`config.mk`:
```
export PLATFORM = ihp-sg13g2
export DESIGN_NAME = mem_arbiter_flat
export DESIGN_NICKNAME = d
export VERILOG_FILES = /design/src/rtl/mem_arbiter_if.sv /design/src/rtl/mem_arbiter.sv /design/src/flat_wrapper.sv
export SDC_FILE = /design/constraint.sdc
export NUM_CORES = 1
export LEC_CHECK = 0
export ABC_AREA = 1
export BUFFER_PORTS_ARGS = -buffer_cell sg13g2_buf_2
export CAP_MARGIN = 20
export CORE_MARGIN = 22
export CORE_UTILIZATION = 54
export DETAILED_ROUTE_END_ITERATION = 8
export GPL_TIMING_DRIVEN = 1
export PLACE_DENSITY = 0.87
export REMOVE_ABC_BUFFERS = 1
export SLEW_MARGIN = 20
export SYNTH_ARGS = -nofsm -noshare
export SYNTH_HDL_FRONTEND = slang
export SYNTH_SLANG_ARGS = --single-unit
```
`constraint.sdc`:
```
create_clock -name clk -period 2.6 [get_ports clk]
set_input_delay 0.26 -clock clk [delete_from_list [all_inputs] [get_ports clk]]
set_output_delay 0.26 -clock clk [all_outputs]
set_load 0.02 [all_outputs]
```
`src/rtl/mem_arbiter_if.sv`:
```
// Request/response bundle between the fetch/memory stages, the arbiter and the unified memory.
// Pure wiring, no latency; requesters hold their level until the matching done pulse.
// The arbiter uses the slave modport; the stages and the memory model use the master side.
interface mem_arbiter_if #(
    parameter int AW = 16,
    parameter int DW = 16
);
    logic          if_req;
    logic [AW-1:0] if_addr;
    logic          dm_rd;
    logic          dm_wr;
    logic [AW-1:0] dm_addr;
    logic [DW-1:0] dm_wdata;

    logic          mem_rd;
    logic          mem_wr;
    logic [AW-1:0] mem_addr;
    logic [DW-1:0] mem_wdata;
    logic [DW-1:0] mem_rdata;

    logic [DW-1:0] if_rdata;
    logic          if_done;
    logic [DW-1:0] dm_rdata;
    logic          dm_done;
    logic          err;
    logic          busy;

    modport slave (
        input  if_req, if_addr, dm_rd, dm_wr, dm_addr, dm_wdata, mem_rdata,
        output mem_rd, mem_wr, mem_addr, mem_wdata,
        output if_rdata, if_done, dm_rdata, dm_done, err, busy
    );

    modport master (
        output if_req, if_addr, dm_rd, dm_wr, dm_addr, dm_wdata, mem_rdata,
        input  mem_rd, mem_wr, mem_addr, mem_wdata,
        input  if_rdata, if_done, dm_rdata, dm_done, err, busy
    );
endinterface

```
`src/rtl/mem_arbiter.sv`:
```
// Shares one fixed-latency single-ported memory between fetch (IF) and data (DM) requesters.
// Latency: LAT+1 cycles from request sample to done pulse; rejected requests complete in 1.
// Backpressure: requesters hold their level until done; the other port waits in IDLE.
module mem_arbiter #(
    parameter int LAT = 4,
    parameter int AW  = 16,
    parameter int DW  = 16
) (
    input  logic             clk,
    input  logic             rst,
    mem_arbiter_if.slave     bus
);
    typedef enum logic [1:0] {IDLE, ACC_I, ACC_D} state_t;

    localparam logic [3:0] CNT_INIT = 4'(LAT - 1);

    state_t        state;
    logic [3:0]    cnt;

    logic          dm_req;
    logic          if_ok;
    logic          req_bad;
    logic [AW-1:0] req_addr;
    logic [DW-1:0] req_wdata;

    // A port whose done is high this cycle is still dropping its level; keep it out of arbitration.
    assign dm_req = (bus.dm_rd | bus.dm_wr) & ~bus.dm_done;
    assign if_ok  = bus.if_req & ~bus.if_done;

    always_comb begin
        req_addr  = bus.if_addr;
        req_wdata = '0;
        req_bad   = bus.if_addr[0];
        if (dm_req) begin
            req_addr  = bus.dm_addr;
            req_wdata = bus.dm_wdata;
            req_bad   = (bus.dm_rd & bus.dm_wr) | bus.dm_addr[0];
        end
    end

    always_ff @(posedge clk) begin
        if (rst) begin
            state         <= IDLE;
            cnt           <= '0;
            bus.mem_rd    <= 1'b0;
            bus.mem_wr    <= 1'b0;
            bus.mem_addr  <= '0;
            bus.mem_wdata <= '0;
            bus.if_rdata  <= '0;
            bus.if_done   <= 1'b0;
            bus.dm_rdata  <= '0;
            bus.dm_done   <= 1'b0;
            bus.err       <= 1'b0;
            bus.busy      <= 1'b0;
        end else begin
            bus.if_done <= 1'b0;
            bus.dm_done <= 1'b0;
            bus.err     <= 1'b0;
            case (state)
                IDLE: begin
                    if (dm_req || if_ok) begin
                        if (req_bad) begin
                            // Rejected: no strobe, answer next cycle with err alongside done.
                            bus.err     <= 1'b1;
                            bus.dm_done <= dm_req;
                            bus.if_done <= ~dm_req;
                        end else begin
                            state         <= dm_req ? ACC_D : ACC_I;
                            cnt           <= CNT_INIT;
                            bus.mem_rd    <= dm_req ? bus.dm_rd : 1'b1;
                            bus.mem_wr    <= dm_req & bus.dm_wr;
                            bus.mem_addr  <= req_addr;
                            bus.mem_wdata <= req_wdata;
                            bus.busy      <= 1'b1;
                        end
                    end
                end
                ACC_I, ACC_D: begin
                    if (cnt == 4'd0) begin
                        state      <= IDLE;
                        bus.mem_rd <= 1'b0;
                        bus.mem_wr <= 1'b0;
                        bus.busy   <= 1'b0;
                        if (state == ACC_I) begin
                            bus.if_rdata <= bus.mem_rdata;
                            bus.if_done  <= 1'b1;
                        end else begin
                            if (bus.mem_rd) begin
                                bus.dm_rdata <= bus.mem_rdata;
                            end
                            bus.dm_done <= 1'b1;
                        end
                    end else begin
                        cnt <= cnt - 4'd1;
                    end
                end
                default: state <= IDLE;
            endcase
        end
    end
endmodule
```
`src/flat_wrapper.sv`:
```
// flat-port wrapper written by rule: the top's interface ports become plain ports
module mem_arbiter_flat 
#(
    parameter int LAT = 4,
    parameter int AW  = 16,
    parameter int DW  = 16
)
  (clk, rst, bus_if_req, bus_if_addr, bus_dm_rd, bus_dm_wr, bus_dm_addr, bus_dm_wdata, bus_mem_rdata, bus_mem_rd, bus_mem_wr, bus_mem_addr, bus_mem_wdata, bus_if_rdata, bus_if_done, bus_dm_rdata, bus_dm_done, bus_err, bus_busy);
  mem_arbiter_if #(.AW(AW), .DW(DW)) bus_i ();
  input  logic clk;
  input  logic rst;
  input wire logic [$bits(bus_i.if_req)-1:0] bus_if_req;
  input wire logic [$bits(bus_i.if_addr)-1:0] bus_if_addr;
  input wire logic [$bits(bus_i.dm_rd)-1:0] bus_dm_rd;
  input wire logic [$bits(bus_i.dm_wr)-1:0] bus_dm_wr;
  input wire logic [$bits(bus_i.dm_addr)-1:0] bus_dm_addr;
  input wire logic [$bits(bus_i.dm_wdata)-1:0] bus_dm_wdata;
  input wire logic [$bits(bus_i.mem_rdata)-1:0] bus_mem_rdata;
  output wire logic [$bits(bus_i.mem_rd)-1:0] bus_mem_rd;
  output wire logic [$bits(bus_i.mem_wr)-1:0] bus_mem_wr;
  output wire logic [$bits(bus_i.mem_addr)-1:0] bus_mem_addr;
  output wire logic [$bits(bus_i.mem_wdata)-1:0] bus_mem_wdata;
  output wire logic [$bits(bus_i.if_rdata)-1:0] bus_if_rdata;
  output wire logic [$bits(bus_i.if_done)-1:0] bus_if_done;
  output wire logic [$bits(bus_i.dm_rdata)-1:0] bus_dm_rdata;
  output wire logic [$bits(bus_i.dm_done)-1:0] bus_dm_done;
  output wire logic [$bits(bus_i.err)-1:0] bus_err;
  output wire logic [$bits(bus_i.busy)-1:0] bus_busy;
  assign bus_i.if_req = bus_if_req;
  assign bus_i.if_addr = bus_if_addr;
  assign bus_i.dm_rd = bus_dm_rd;
  assign bus_i.dm_wr = bus_dm_wr;
  assign bus_i.dm_addr = bus_dm_addr;
  assign bus_i.dm_wdata = bus_dm_wdata;
  assign bus_i.mem_rdata = bus_mem_rdata;
  assign bus_mem_rd = bus_i.mem_rd;
  assign bus_mem_wr = bus_i.mem_wr;
  assign bus_mem_addr = bus_i.mem_addr;
  assign bus_mem_wdata = bus_i.mem_wdata;
  assign bus_if_rdata = bus_i.if_rdata;
  assign bus_if_done = bus_i.if_done;
  assign bus_dm_rdata = bus_i.dm_rdata;
  assign bus_dm_done = bus_i.dm_done;
  assign bus_err = bus_i.err;
  assign bus_busy = bus_i.busy;
  mem_arbiter #(.LAT(LAT), .AW(AW), .DW(DW)) u_core (.clk(clk), .rst(rst), .bus(bus_i));
endmodule
```
# Word-level counts from Yosys, hierarchy flattened
# Cells that the tools add are included.
[totals]
reg_bits = 76
in_bits = 69
output_inout_bits = 70
[classes]
n_addsub = 1
eq_ne = 6
muxes = 34
bitwise_logic = 13
reduce_logical = 12
[op_table]
columns = ["operator", "n"]
rows = [
  ["16-bit two-way mux", 2],
  ["1-bit two-way mux", 18],
  ["4-bit two-way mux", 3],
  ["4-bit AND reduction", 3],
  ["1-bit case mux with 2 select lines", 5],
  ["3-bit AND reduction", 3],
  ["2-bit two-way mux", 4],
  ["4-bit case mux with 2 select lines", 1],
  ["1-bit NOT", 7],
  ["1-bit bitwise AND", 4],
  ["4-bit zero test", 1],
  ["2-bit by 1-bit inequality test with 1-bit output, second input constant", 2],
  ["2-bit inequality test, second input constant", 2],
  ["2-bit case mux with 2 select lines", 1],
  ["4-bit by 1-bit subtractor with 4-bit output, second input constant", 1],
  ["3-bit OR reduction", 1],
  ["2-bit by 1-bit equality test with 1-bit output, second input constant", 1],
  ["2-bit equality test, second input constant", 1],
  ["2-bit zero test", 1],
  ["1-bit bitwise OR", 2],
  ["2-bit nonzero test", 1],
  ["2-bit OR reduction", 1],
  ["1-bit logical OR", 1],
]

# Logic depth before layout (Yosys ltp)
# Gate-level depths: netlist (run 1).
[depth]
ltp_word = 6
ltp_mapped = 11
depth_no_buf = 10

# Worst setup path before layout (run 1)
# No wires, ideal clock.
[synth_timing]
kind = "register -> register"
from = "register, netlist name u_core.bus.dm_done"
to = "register, netlist name u_core.bus.mem_wdata[10]"
setup_ps = 124
t_arrival_ps = 924
slack_ps = 1552
path_stages_with_launch = 10
path_buffers = 2
period_less_slack_ps = 1048
path_cell_list = "dfrbpq_1 -> inv_1 -> nand3_1 -> nor2b_2 -> and2_1 -> nand2_2 -> buf_8 -> buf_8 -> a22oi_1 -> nor2_1"
[synth_between]
elab_chain_len = 5
word_cells_on_any_way = 7
classes_between = "mux (2); bitwise (3); reduce/logical (2)"
[synth_lines]
columns = ["item", "line_no", "rtl"]
rows = [
  ["1-bit NOT *", "mem_arbiter.sv:27", "assign dm_req = (bus.dm_rd | bus.dm_wr) & ~bus.dm_done;"],
  ["1-bit bitwise AND *", "mem_arbiter.sv:27", ""],
  ["1-bit two-way mux", "mem_arbiter.sv:34", "if (dm_req) begin"],
  ["1-bit NOT (no line)", "--", ""],
  ["3-bit AND reduction (no line)", "--", ""],
]
# Mark *: on every way between the ends. The rest lies on a longest branch, timed or not.
# A chain may end at the register's enable or synchronous reset.

# Worst setup path after layout (run 1)
[layout_timing]
from = "register, netlist name u_core.bus.dm_done"
to = "register, netlist name u_core.bus.mem_addr[15]"
[layout_between]
elab_chain_len = 5
word_cells_on_any_way = 7
classes_between = "mux (2); bitwise (3); reduce/logical (2)"
[layout_lines]
columns = ["item", "line_no"]
rows = [
  ["1-bit NOT *", "mem_arbiter.sv:27"],
  ["1-bit bitwise AND *", "mem_arbiter.sv:27"],
  ["1-bit two-way mux", "mem_arbiter.sv:34"],
  ["1-bit NOT (no line)", "--"],
  ["3-bit AND reduction (no line)", "--"],
]
# Marked as above.

==> metrics.txt, run 1 <==
status=complete, but fails checks; failing checks=fanout limit; Post-CTS Setup Repair Bufs=0; maximum number of pins on one net before global-route repair=17; final slew viol count=0; Sequential Power Share=58.3%; top_reg_cell synth=dfrbpq_1; hold path startpoint=rst; Detailed Routing Iterations Pass 1=4; CTS H-Tree Depth=4; post-route ant nets=0; total die area=0.02294 mm²; GPL Wtd Cong=0.5839; cells after synthesis=365; complex-gate fraction of the synthesized area=21.24%; TAP cells=0; Req. time, crit path=2.79 ns; reg2reg path depth=10; hold violation count in the final report=0; # nets final=672; highest clock rate=665.0 MHz; final setup TNS=0 ns; Clk Latency, worst-skew pair=0.33 ns; Worst Setup SP=u_core.bus.dm_done; initial antenna violation count=0; clock network fraction of total power=24.2%; synthesis-to-finish area growth=34.72%; max-fanout violation count=1; worst hold slack=0.1094 ns; critical path data arrival time=1.69 ns; share of layout cells above drive strength 1=27.93%; GRT Util Overall=8.342%; pre-CTS WS=1.025 ns; root buf cell=buf_4; final worst path period need=1.504 ns; CP startpoint kind=flip-flop; DIE HEIGHT=151.4 µm; number of global-route vias before repair=3173; multiplexer area fraction after synthesis=0%; Worst Tran Pin Value=0.3645 ns; Gate power share=17.4%; post-route clock period utilization=57.84%; Mapped Avg Cell Area=17.08 µm²; first-pass GRT wire length=21460 µm; Peak VDD IR=0.01070 V; initial DRC count=115; io pins=139; number of buffers created by CTS=17; Slew HR=85.47%; PortBufs=138; FF-to-FF Start=u_core.bus.dm_done; vias=3154; RSZ-0062 raised after global routing=false; Final Setup Violations=0; post-cts sizing count=0; largest family of logic cells by synthesized area=compound AO/OA/AOI/OAI gates; HPWL Detailed=11740 µm; Worst Setup Path Type=flip-flop to flip-flop; clk sinks=76; yosys warns=1; PnR worst setup slack=1.096 ns; Rows=28; core area=0.01133 mm²; most frequent cells after synthesis=76 x dfrbpq_1, 72 x a21oi_1, 52 x o21ai_1, 42 x inv_1, 22 x nor2_1; Die W=151.4 µm; WL per Instance=23.34 µm; max cap viols=0; Int Power=0.002442 W; pwr/cell area=373.6 mW/mm²; #FFs+latches synth=76; Min-Delay Path Depth=2; Hold Path Sink=u_core.bus.mem_wdata[1]; worst hold path type=input pin to flip-flop; largest cells by area after synthesis=dfrbpq_1 60%, a21oi_1 10%, o21ai_1 7.6%; cell with the most instances after synthesis=dfrbpq_1; Mapped Area=0.006234 mm²; grt total ovfl=0; post-synthesis sequential area ratio=59.73%; initial core utilization=55.03%; r2r endpoint=u_core.bus.mem_addr[15]; R2R setup slack=1.10 ns; skew final=0.003911 ns; via/cell ratio=5.213; Yosys top cell area share=59.73%; clk slew on worst S/H paths=0.03 ns; highest net fanout along the worst path=8; Switch Pwr=0.0006949 W; cts hold-fix bufs=0; Worst setup EP type=flip-flop; post-synthesis cell type count=26; antenna cells=0; Pleak=235.6 nW; sw frac=22.15%; final instance area=0.008399 mm²; CTS tree=done; total wire length=14120 µm; dominant cell type by area after synthesis=dfrbpq_1; Simple-Gate Fraction of Synth Area=10.45%; post-synthesis xor/xnor area fraction=0%; placed instance area=0.007985 mm²; Remaining DRCs=0; Clock Tree Buf Depth=2
==> state kept, by name, summed over array words and instances (netlist names) <==
| register | count |
|---|---|
| u_core.bus.busy | 1 |
| u_core.bus.dm_done | 1 |
| u_core.bus.dm_rdata | 16 |
| u_core.bus.err | 1 |
| u_core.bus.if_done | 1 |
| u_core.bus.if_rdata | 16 |
| u_core.bus.mem_addr | 16 |
| u_core.bus.mem_rd | 1 |
| u_core.bus.mem_wdata | 16 |
| u_core.bus.mem_wr | 1 |
| u_core.cnt | 4 |
| u_core.state | 2 |
==> worst max-delay path by stage <==
stage          depth (start not counted)                      end  slack (ns)
2_1_floorplan                          9  u_core.bus.mem_addr[10]        1.08
3_3_place_gp                          10   u_core.bus.mem_addr[1]        1.14
3_5_place_dp                          10  u_core.bus.mem_addr[15]        1.02
4_1_cts                               10  u_core.bus.mem_addr[15]        1.12
5_1_grt                               10  u_core.bus.mem_addr[15]        0.99
6_report                              10  u_core.bus.mem_addr[15]        1.10
==> cell type report <==
class / count / area, µm²
Sequential cell: 76 / 3723
Fill cell: 507 / 2930
Multi-Input combinational cell: 218 / 1976
Timing Repair Buffer: 168 / 1470
Tie cell: 76 / 551.6
Clock buffer: 17 / 391.9
Inverter: 46 / 264.9
Clock inverter: 4 / 21.77
==> logic make-up after synthesis <==
group	after synthesis
AOI/OAI and AO/OA	142
DFF	76
and+or+nand+nor	76
buffers and inverters	70
other	1
==> placed cells by master (no fill, tap or decap), types with 17 or more instances in the layout <==
master / Yosys / routed
inv_1: 42 / 46
a21oi_1: 72 / 72
tiehi: 1 / 76
dfrbpq_1: 76 / 76
nor2_1: 22 / 22
o21ai_1: 52 / 52
a22oi_1: 17 / 17
buf_1: 13 / 30
buf_2: 5 / 138
nor2b_1: 17 / 17
==> metrics by stage <==
step                utilization, %  power (W)  cells
global placement             70.48   0.002361    584
floorplan                        -   0.002147    416
detailed placement           70.48   0.002388    584
CTS                          74.14   0.003154    605
finish                       74.14   0.003137    605
global route                 74.14   0.003266    605
==> layer usage <==
metal   part of all wire [%]  track usage [%]  wire [µm]
Metal5                 0.050                0          7
Metal4                   2.2                0        309
Metal3                    44            13.06       6183
Metal2                    54            21.30       7620
==> power groups by stage <==
stage / Clock, W / Sequential, W / Combinational [W]
after CTS: 0.000777 / 0.00183 / 0.000546
after detailed placement: 0 / 0.00185 / 0.000541
final: 0.000760 / 0.00183 / 0.000547
after floorplan: 0 / 0.00191 / 0.000241
after global placement: 0 / 0.00184 / 0.000520
after global routing: 0.000825 / 0.00184 / 0.000602
==> worst max-delay path, cell delays in order, from the launching register on <==
cell	delay (ns)
dfrbpq_1	0.22
inv_1	0.06
nand3_1	0.04
nor2b_2	0.14
and2_1	0.13
nand2_2	0.16
inv_4	0.08
buf_1	0.14
buf_1	0.18
o21ai_1	0.11
a21oi_1	0.11
(Power assumes the default switching activity.)
==> run 2, diff against run 1 <==
--- a/config.mk
+++ b/config.mk
@@ -9,10 +9,10 @@
 export BUFFER_PORTS_ARGS = -buffer_cell sg13g2_buf_2
 export CAP_MARGIN = 20
 export CORE_MARGIN = 22
-export CORE_UTILIZATION = 54
+export CORE_UTILIZATION = 50
 export DETAILED_ROUTE_END_ITERATION = 8
 export GPL_TIMING_DRIVEN = 1
-export PLACE_DENSITY = 0.87
+export PLACE_DENSITY = 0.81
 export REMOVE_ABC_BUFFERS = 1
 export SLEW_MARGIN = 20
 export SYNTH_ARGS = -nofsm -noshare
==> constraint.sdc (replaced) <==
create_clock -name clk -period 1.55 [get_ports clk]
set_input_delay 0.155 -clock clk [delete_from_list [all_inputs] [get_ports clk]]
set_output_delay 0.155 -clock clk [all_outputs]
set_load 0.02 [all_outputs]
==> metrics.txt, run 2 (same netlist as run 1, synthesis figures left out) <==
TAP cells=0; Crit path depth=9; post-route ant nets=0; final slew viol count=0; HPWL Detailed=11530 µm; status=complete, but fails checks; critical path data arrival time=1.60 ns; worst path bufs/invs=3; max-fanout violation count=1; Slew HR=87.72%; critical path, cell by cell=inv_1, nand3_1, nor2b_2, and2_1, nand2_2, buf_2, buf_1, a22oi_1, nor2_1; GR Layer Usage Metal2=19.50%; PortBufs=138; RSZ-0062 raised after global routing=false; Power Total=0.005270 W; number of buffers created by CTS=17; Final Setup Violations=0; total wire length=14050 µm; Remaining DRCs=0; Min-Delay Path Depth=3; first-pass GRT wire length=21160 µm; CP startpoint kind=flip-flop; root buf cell=buf_4; final setup TNS=0 ns; io pins=139; pwr/cell area=618.4 mW/mm²; Peak VDD IR=0.008349 V; failing checks=fanout limit; synthesis-to-finish area growth=36.70%; GRT Util Overall=7.902%; DIE HEIGHT=155.7 µm; clk sinks=76; skew final=0.005027 ns; Worst Setup Path Type=flip-flop to flip-flop; Crit path largest cell delay=0.22 ns; Clk Latency, worst-skew pair=0.33 ns; CP max stage cell=dfrbpq_1; Rows=29; Worst Tran Pin Value=0.3078 ns; CTS H-Tree Depth=4; Metal4 usage=0.09560%; highest net fanout along the worst path=8; commonest cells after routing, fill and taps aside=141 x buf_2, 76 x dfrbpq_1, 76 x tiehi; total die area=0.02423 mm²; maximum number of pins on one net before global-route repair=17; Detailed Routing Iterations Pass 1=4; fillcell total=600; post-route clock period utilization=90.27%; WL per Instance=22.92 µm; Hold Path Sink=u_core.bus.mem_wdata[2]; initial DRC count=137; hold violation count in the final report=0; r2r endpoint=u_core.bus.mem_wdata[11]; via/cell ratio=5.150; GPL Wtd Cong=0.5707; Clock Tree Buf Depth=2; core area=0.01221 mm²; # nets final=680; max cap viols=0; Worst setup EP type=flip-flop; Die W=155.7 µm; R2R setup slack=0.15 ns; commonest non-fill, non-tap cell in the layout=buf_2; clk slew on worst S/H paths=0.03 ns; GRT Max-Usage Layer=Metal2; worst hold path type=input pin to flip-flop; CTS tree=done; final worst path period need=1.399 ns; number of global-route vias before repair=3304; antenna cells=0; Post-CTS Setup Repair Bufs=0; Pleak=280.4 nW; placed instance area=0.008027 mm²; grt total ovfl=0; final instance area=0.008522 mm²; delay-heaviest family, CP=simple AND/OR/NAND/NOR gates; Req. time, crit path=1.75 ns; highest clock rate=714.7 MHz; hold path startpoint=bus_dm_wdata[2]; vias=3157; Metal3 GRT Util=12.81%; post-cts sizing count=0; cts hold-fix bufs=1; initial core utilization=51.07%; reg2reg path depth=9; FF-to-FF Start=u_core.bus.dm_done; share of layout cells above drive strength 1=28.38%; initial antenna violation count=0
## run 2: cell count changes in the layout (fill, tap and decap cells not counted)
cell	previous run	this run
dlygate4sd3_1	0	5
buf_2	138	141
buf_1	30	28
buf_4	1	3
## run 2: routing by layer
layer	up-vias	part of all wire, %	routed length (µm)
Metal5	-	0.064	9
Metal4	4	2.3	319
Metal3	57	45	6305
Metal2	1397	53	7418
Metal1	1699	-	-
## run 2: worst max-delay path by stage
stage,endpoint,from
floorplan,u_core.bus.dm_rdata[0],u_core.cnt[0]
global placement,u_core.bus.mem_wdata[13],bus_dm_rd
detailed placement,u_core.bus.mem_wdata[7],bus_dm_rd
CTS,u_core.bus.mem_wdata[7],u_core.bus.dm_done
global route,u_core.bus.mem_wdata[11],u_core.bus.dm_done
finish,u_core.bus.mem_wdata[11],u_core.bus.dm_done
## run 2: worst register-to-register path, delay by kind of cell, from the launching register on
family | cells | stage delay [ns]
buffers and inverters | 3 | 0.37
AO/OA/AOI/OAI | 1 | 0.14
AND/OR/NAND/NOR | 5 | 0.55
flip-flops | 1 | 0.22
## run 2: area by class of cell
type                       count  area [µm²]  share of cell area (%)
clock buffer                  17       391.9                   4.599
sequential                    76        3723                   43.69
clock inverter                 4       21.77                  0.2555
tie                           76       551.6                   6.472
inverter                      46       264.9                   3.108
multi-input combinational    218        1976                   23.19
timing repair buffer         176        1593                   18.69
## run 2: stage by stage
stage / worst slack (ns) / hold WS (ns) / instances / utilization (%)
after floorplan: 0.04782 / 0.2077 / 416 / -
after global placement: 0.2871 / 0.2657 / 587 / 65.76
after detailed placement: 0.2179 / 0.2779 / 587 / 65.76
after CTS: 0.2340 / 0.001923 / 609 / 69.28
after global routing: 0.06028 / 0.001385 / 613 / 69.81
final: 0.1508 / 0.01949 / 613 / 69.81
## run 2: power by group
group	total, W	switching (W)	internal, W
logic	0.000931	0.000586	0.000345
registers	0.00306	0.0000859	0.00298
clock network	0.00127	0.000490	0.000784
==> run 3, diff against run 2 <==
--- a/config.mk
+++ b/config.mk
@@ -9,10 +9,10 @@
 export BUFFER_PORTS_ARGS = -buffer_cell sg13g2_buf_2
 export CAP_MARGIN = 20
 export CORE_MARGIN = 22
-export CORE_UTILIZATION = 50
+export CORE_UTILIZATION = 45
 export DETAILED_ROUTE_END_ITERATION = 8
 export GPL_TIMING_DRIVEN = 1
-export PLACE_DENSITY = 0.81
+export PLACE_DENSITY = 0.82
 export REMOVE_ABC_BUFFERS = 1
 export SLEW_MARGIN = 20
 export SYNTH_ARGS = -nofsm -noshare
==> constraint.sdc (replaced) <==
create_clock -name clk -period 1.2 [get_ports clk]
set_input_delay 0.12 -clock clk [delete_from_list [all_inputs] [get_ports clk]]
set_output_delay 0.12 -clock clk [all_outputs]
set_load 0.02 [all_outputs]
==> metrics.txt, run 3 (same netlist as run 1, synthesis figures left out) <==
initial DRC count=217; hold violation count in the final report=0; Worst Setup SP=u_core.cnt[0]; Peak VDD IR=0.01175 V; highest clock rate=890.2 MHz; HPWL Detailed=12010 µm; GPL Wtd Cong=0.5691; CTS tree=done; Clk Latency, worst-skew pair=0.33 ns; Power Total=0.006976 W; number of global-route vias before repair=3445; # nets final=723; Metal3 wire len=6639 µm; status=complete, but fails checks; TAP cells=0; Metal2 Routed Length=8415 µm; PortBufs=138; first-pass GRT wire length=23330 µm; Worst Setup Path Type=flip-flop to flip-flop; core area=0.01334 mm²; post-route clock period utilization=93.61%; initial antenna violation count=0; share of layout cells above drive strength 1=28.96%; total wire length=15590 µm; R2R setup slack=0.08 ns; Worst setup EP type=flip-flop; initial core utilization=46.75%; synthesis-to-finish area growth=47.73%; FF-to-FF Start=u_core.cnt[0]; CTS H-Tree Depth=4; root buf cell=buf_4; WL per Instance=23.76 µm; Remaining DRCs=0; final worst path period need=1.123 ns; reg2reg path depth=8; clk slew on worst S/H paths=0.03 ns; number of buffers created by CTS=17; maximum number of pins on one net before global-route repair=17; Die W=161.7 µm; Rows=30; pwr/cell area=757.5 mW/mm²; max-fanout violation count=1; Worst Tran Pin Value=0.1914 ns; highest net fanout along the worst path=6; worst hold path type=input pin to flip-flop; Non-Filler Instances=656; DIE HEIGHT=161.7 µm; max cap viols=0; Slew HR=92.37%; failing checks=fanout limit; Pleak=327.6 nW; final slew viol count=0; Clock Tree Buf Depth=2; Detailed Routing Iterations Pass 1=4; antenna cells=0; total die area=0.02615 mm²; commonest cells after routing, fill and taps aside=153 x buf_2, 76 x tiehi, 75 x dfrbpq_1; r2r endpoint=u_core.bus.dm_rdata[4]; critical path data arrival time=1.33 ns; grt total ovfl=0; Metal4 wire length=498 µm; via/cell ratio=5.122; GRT Util Overall=8.051%; clk sinks=76; Req. time, crit path=1.41 ns; commonest non-fill, non-tap cell in the layout=buf_2; CP startpoint kind=flip-flop; Critical Path End=u_core.bus.dm_rdata[4]; post-route ant nets=0; io pins=139; Final Setup Violations=0; Placed Cells incl. Taps=592; skew final=0.005013 ns; vias=3360
-- run 3: worst min-delay path by stage --
stage / from / to / slack (ns) / cells past startpoint
final: bus_mem_rdata[12] / u_core.bus.dm_rdata[12] / 0.01 / 3
after global routing: bus_mem_rdata[14] / u_core.bus.if_rdata[14] / 0.003 / 3
after CTS: bus_mem_rdata[12] / u_core.bus.dm_rdata[12] / 0.0001 / 3
after detailed placement: u_core.cnt[3] / u_core.cnt[3] / 0.27 / 2
after global placement: u_core.cnt[3] / u_core.cnt[3] / 0.26 / 2
after floorplan: rst / u_core.bus.busy / 0.17 / 1
-- run 3: cell type report --
class,instances,area (µm²)
multi-input cells,218,1978
tie cells,76,551.6
clock inverters,4,21.77
fillers,618,4126
flip-flops and latches,76,3725
repair buffers,219,2277
clock buffers,17,391.9
inverters,46,264.9
-- run 3: worst max-delay path, stage by stage (launching register included) --
cell and delay [ns]:
dfrbpq_1 0.21, nor3_2 0.14, nand2b_2 0.09, inv_2 0.06, nand3_1 0.10, buf_4 0.11
buf_1 0.12, o21ai_1 0.12, a21oi_1 0.05
-- run 3: per-layer routing --
metal | up-vias | share of wire [%] | global-route usage (%)
Metal3 | 92 | 43 | 12.45
Metal4 | 2 | 3.2 | 0.1047
Metal1 | 1784 | - | -
Metal5 | - | 0.22 | 0
Metal2 | 1482 | 54 | 20.63
-- run 3: where the power goes --
part | total (W) | switching [W] | internal, W
clock network | 0.00166 | 0.000642 | 0.00101
registers | 0.00397 | 0.000122 | 0.00385
logic | 0.00135 | 0.000787 | 0.000562
total | 0.00698 | 0.00155 | 0.00542
-- run 3: through the flow --
| stage | setup TNS [ns] | util, % | worst slack (ns) | hold WS (ns) | area, µm² |
|---|---|---|---|---|---|
| 6_report | 0 | 69.06 | 0.07669 | 0.01401 | 9210 |
| 5_1_grt | -0.001085 | 69.06 | -0.0008706 | 0.003283 | 9210 |
| 4_1_cts | 0 | 68.38 | 0.02726 | 0.00009681 | 9119 |
| 3_5_place_dp | 0 | 60.75 | 0.03516 | 0.2747 | 8101 |
| 3_3_place_gp | 0 | 60.75 | 0.05506 | 0.2637 | 8101 |
| 2_1_floorplan | -12.29 | - | -0.3022 | 0.1727 | 6516 |
-- run 3: what timing repair did --
action,CTS,global route
hold buffers,37,3
setup endpoints to repair,0,32
hold endpoints to repair,43,3
setup buffers,0,3
resized for setup,0,9
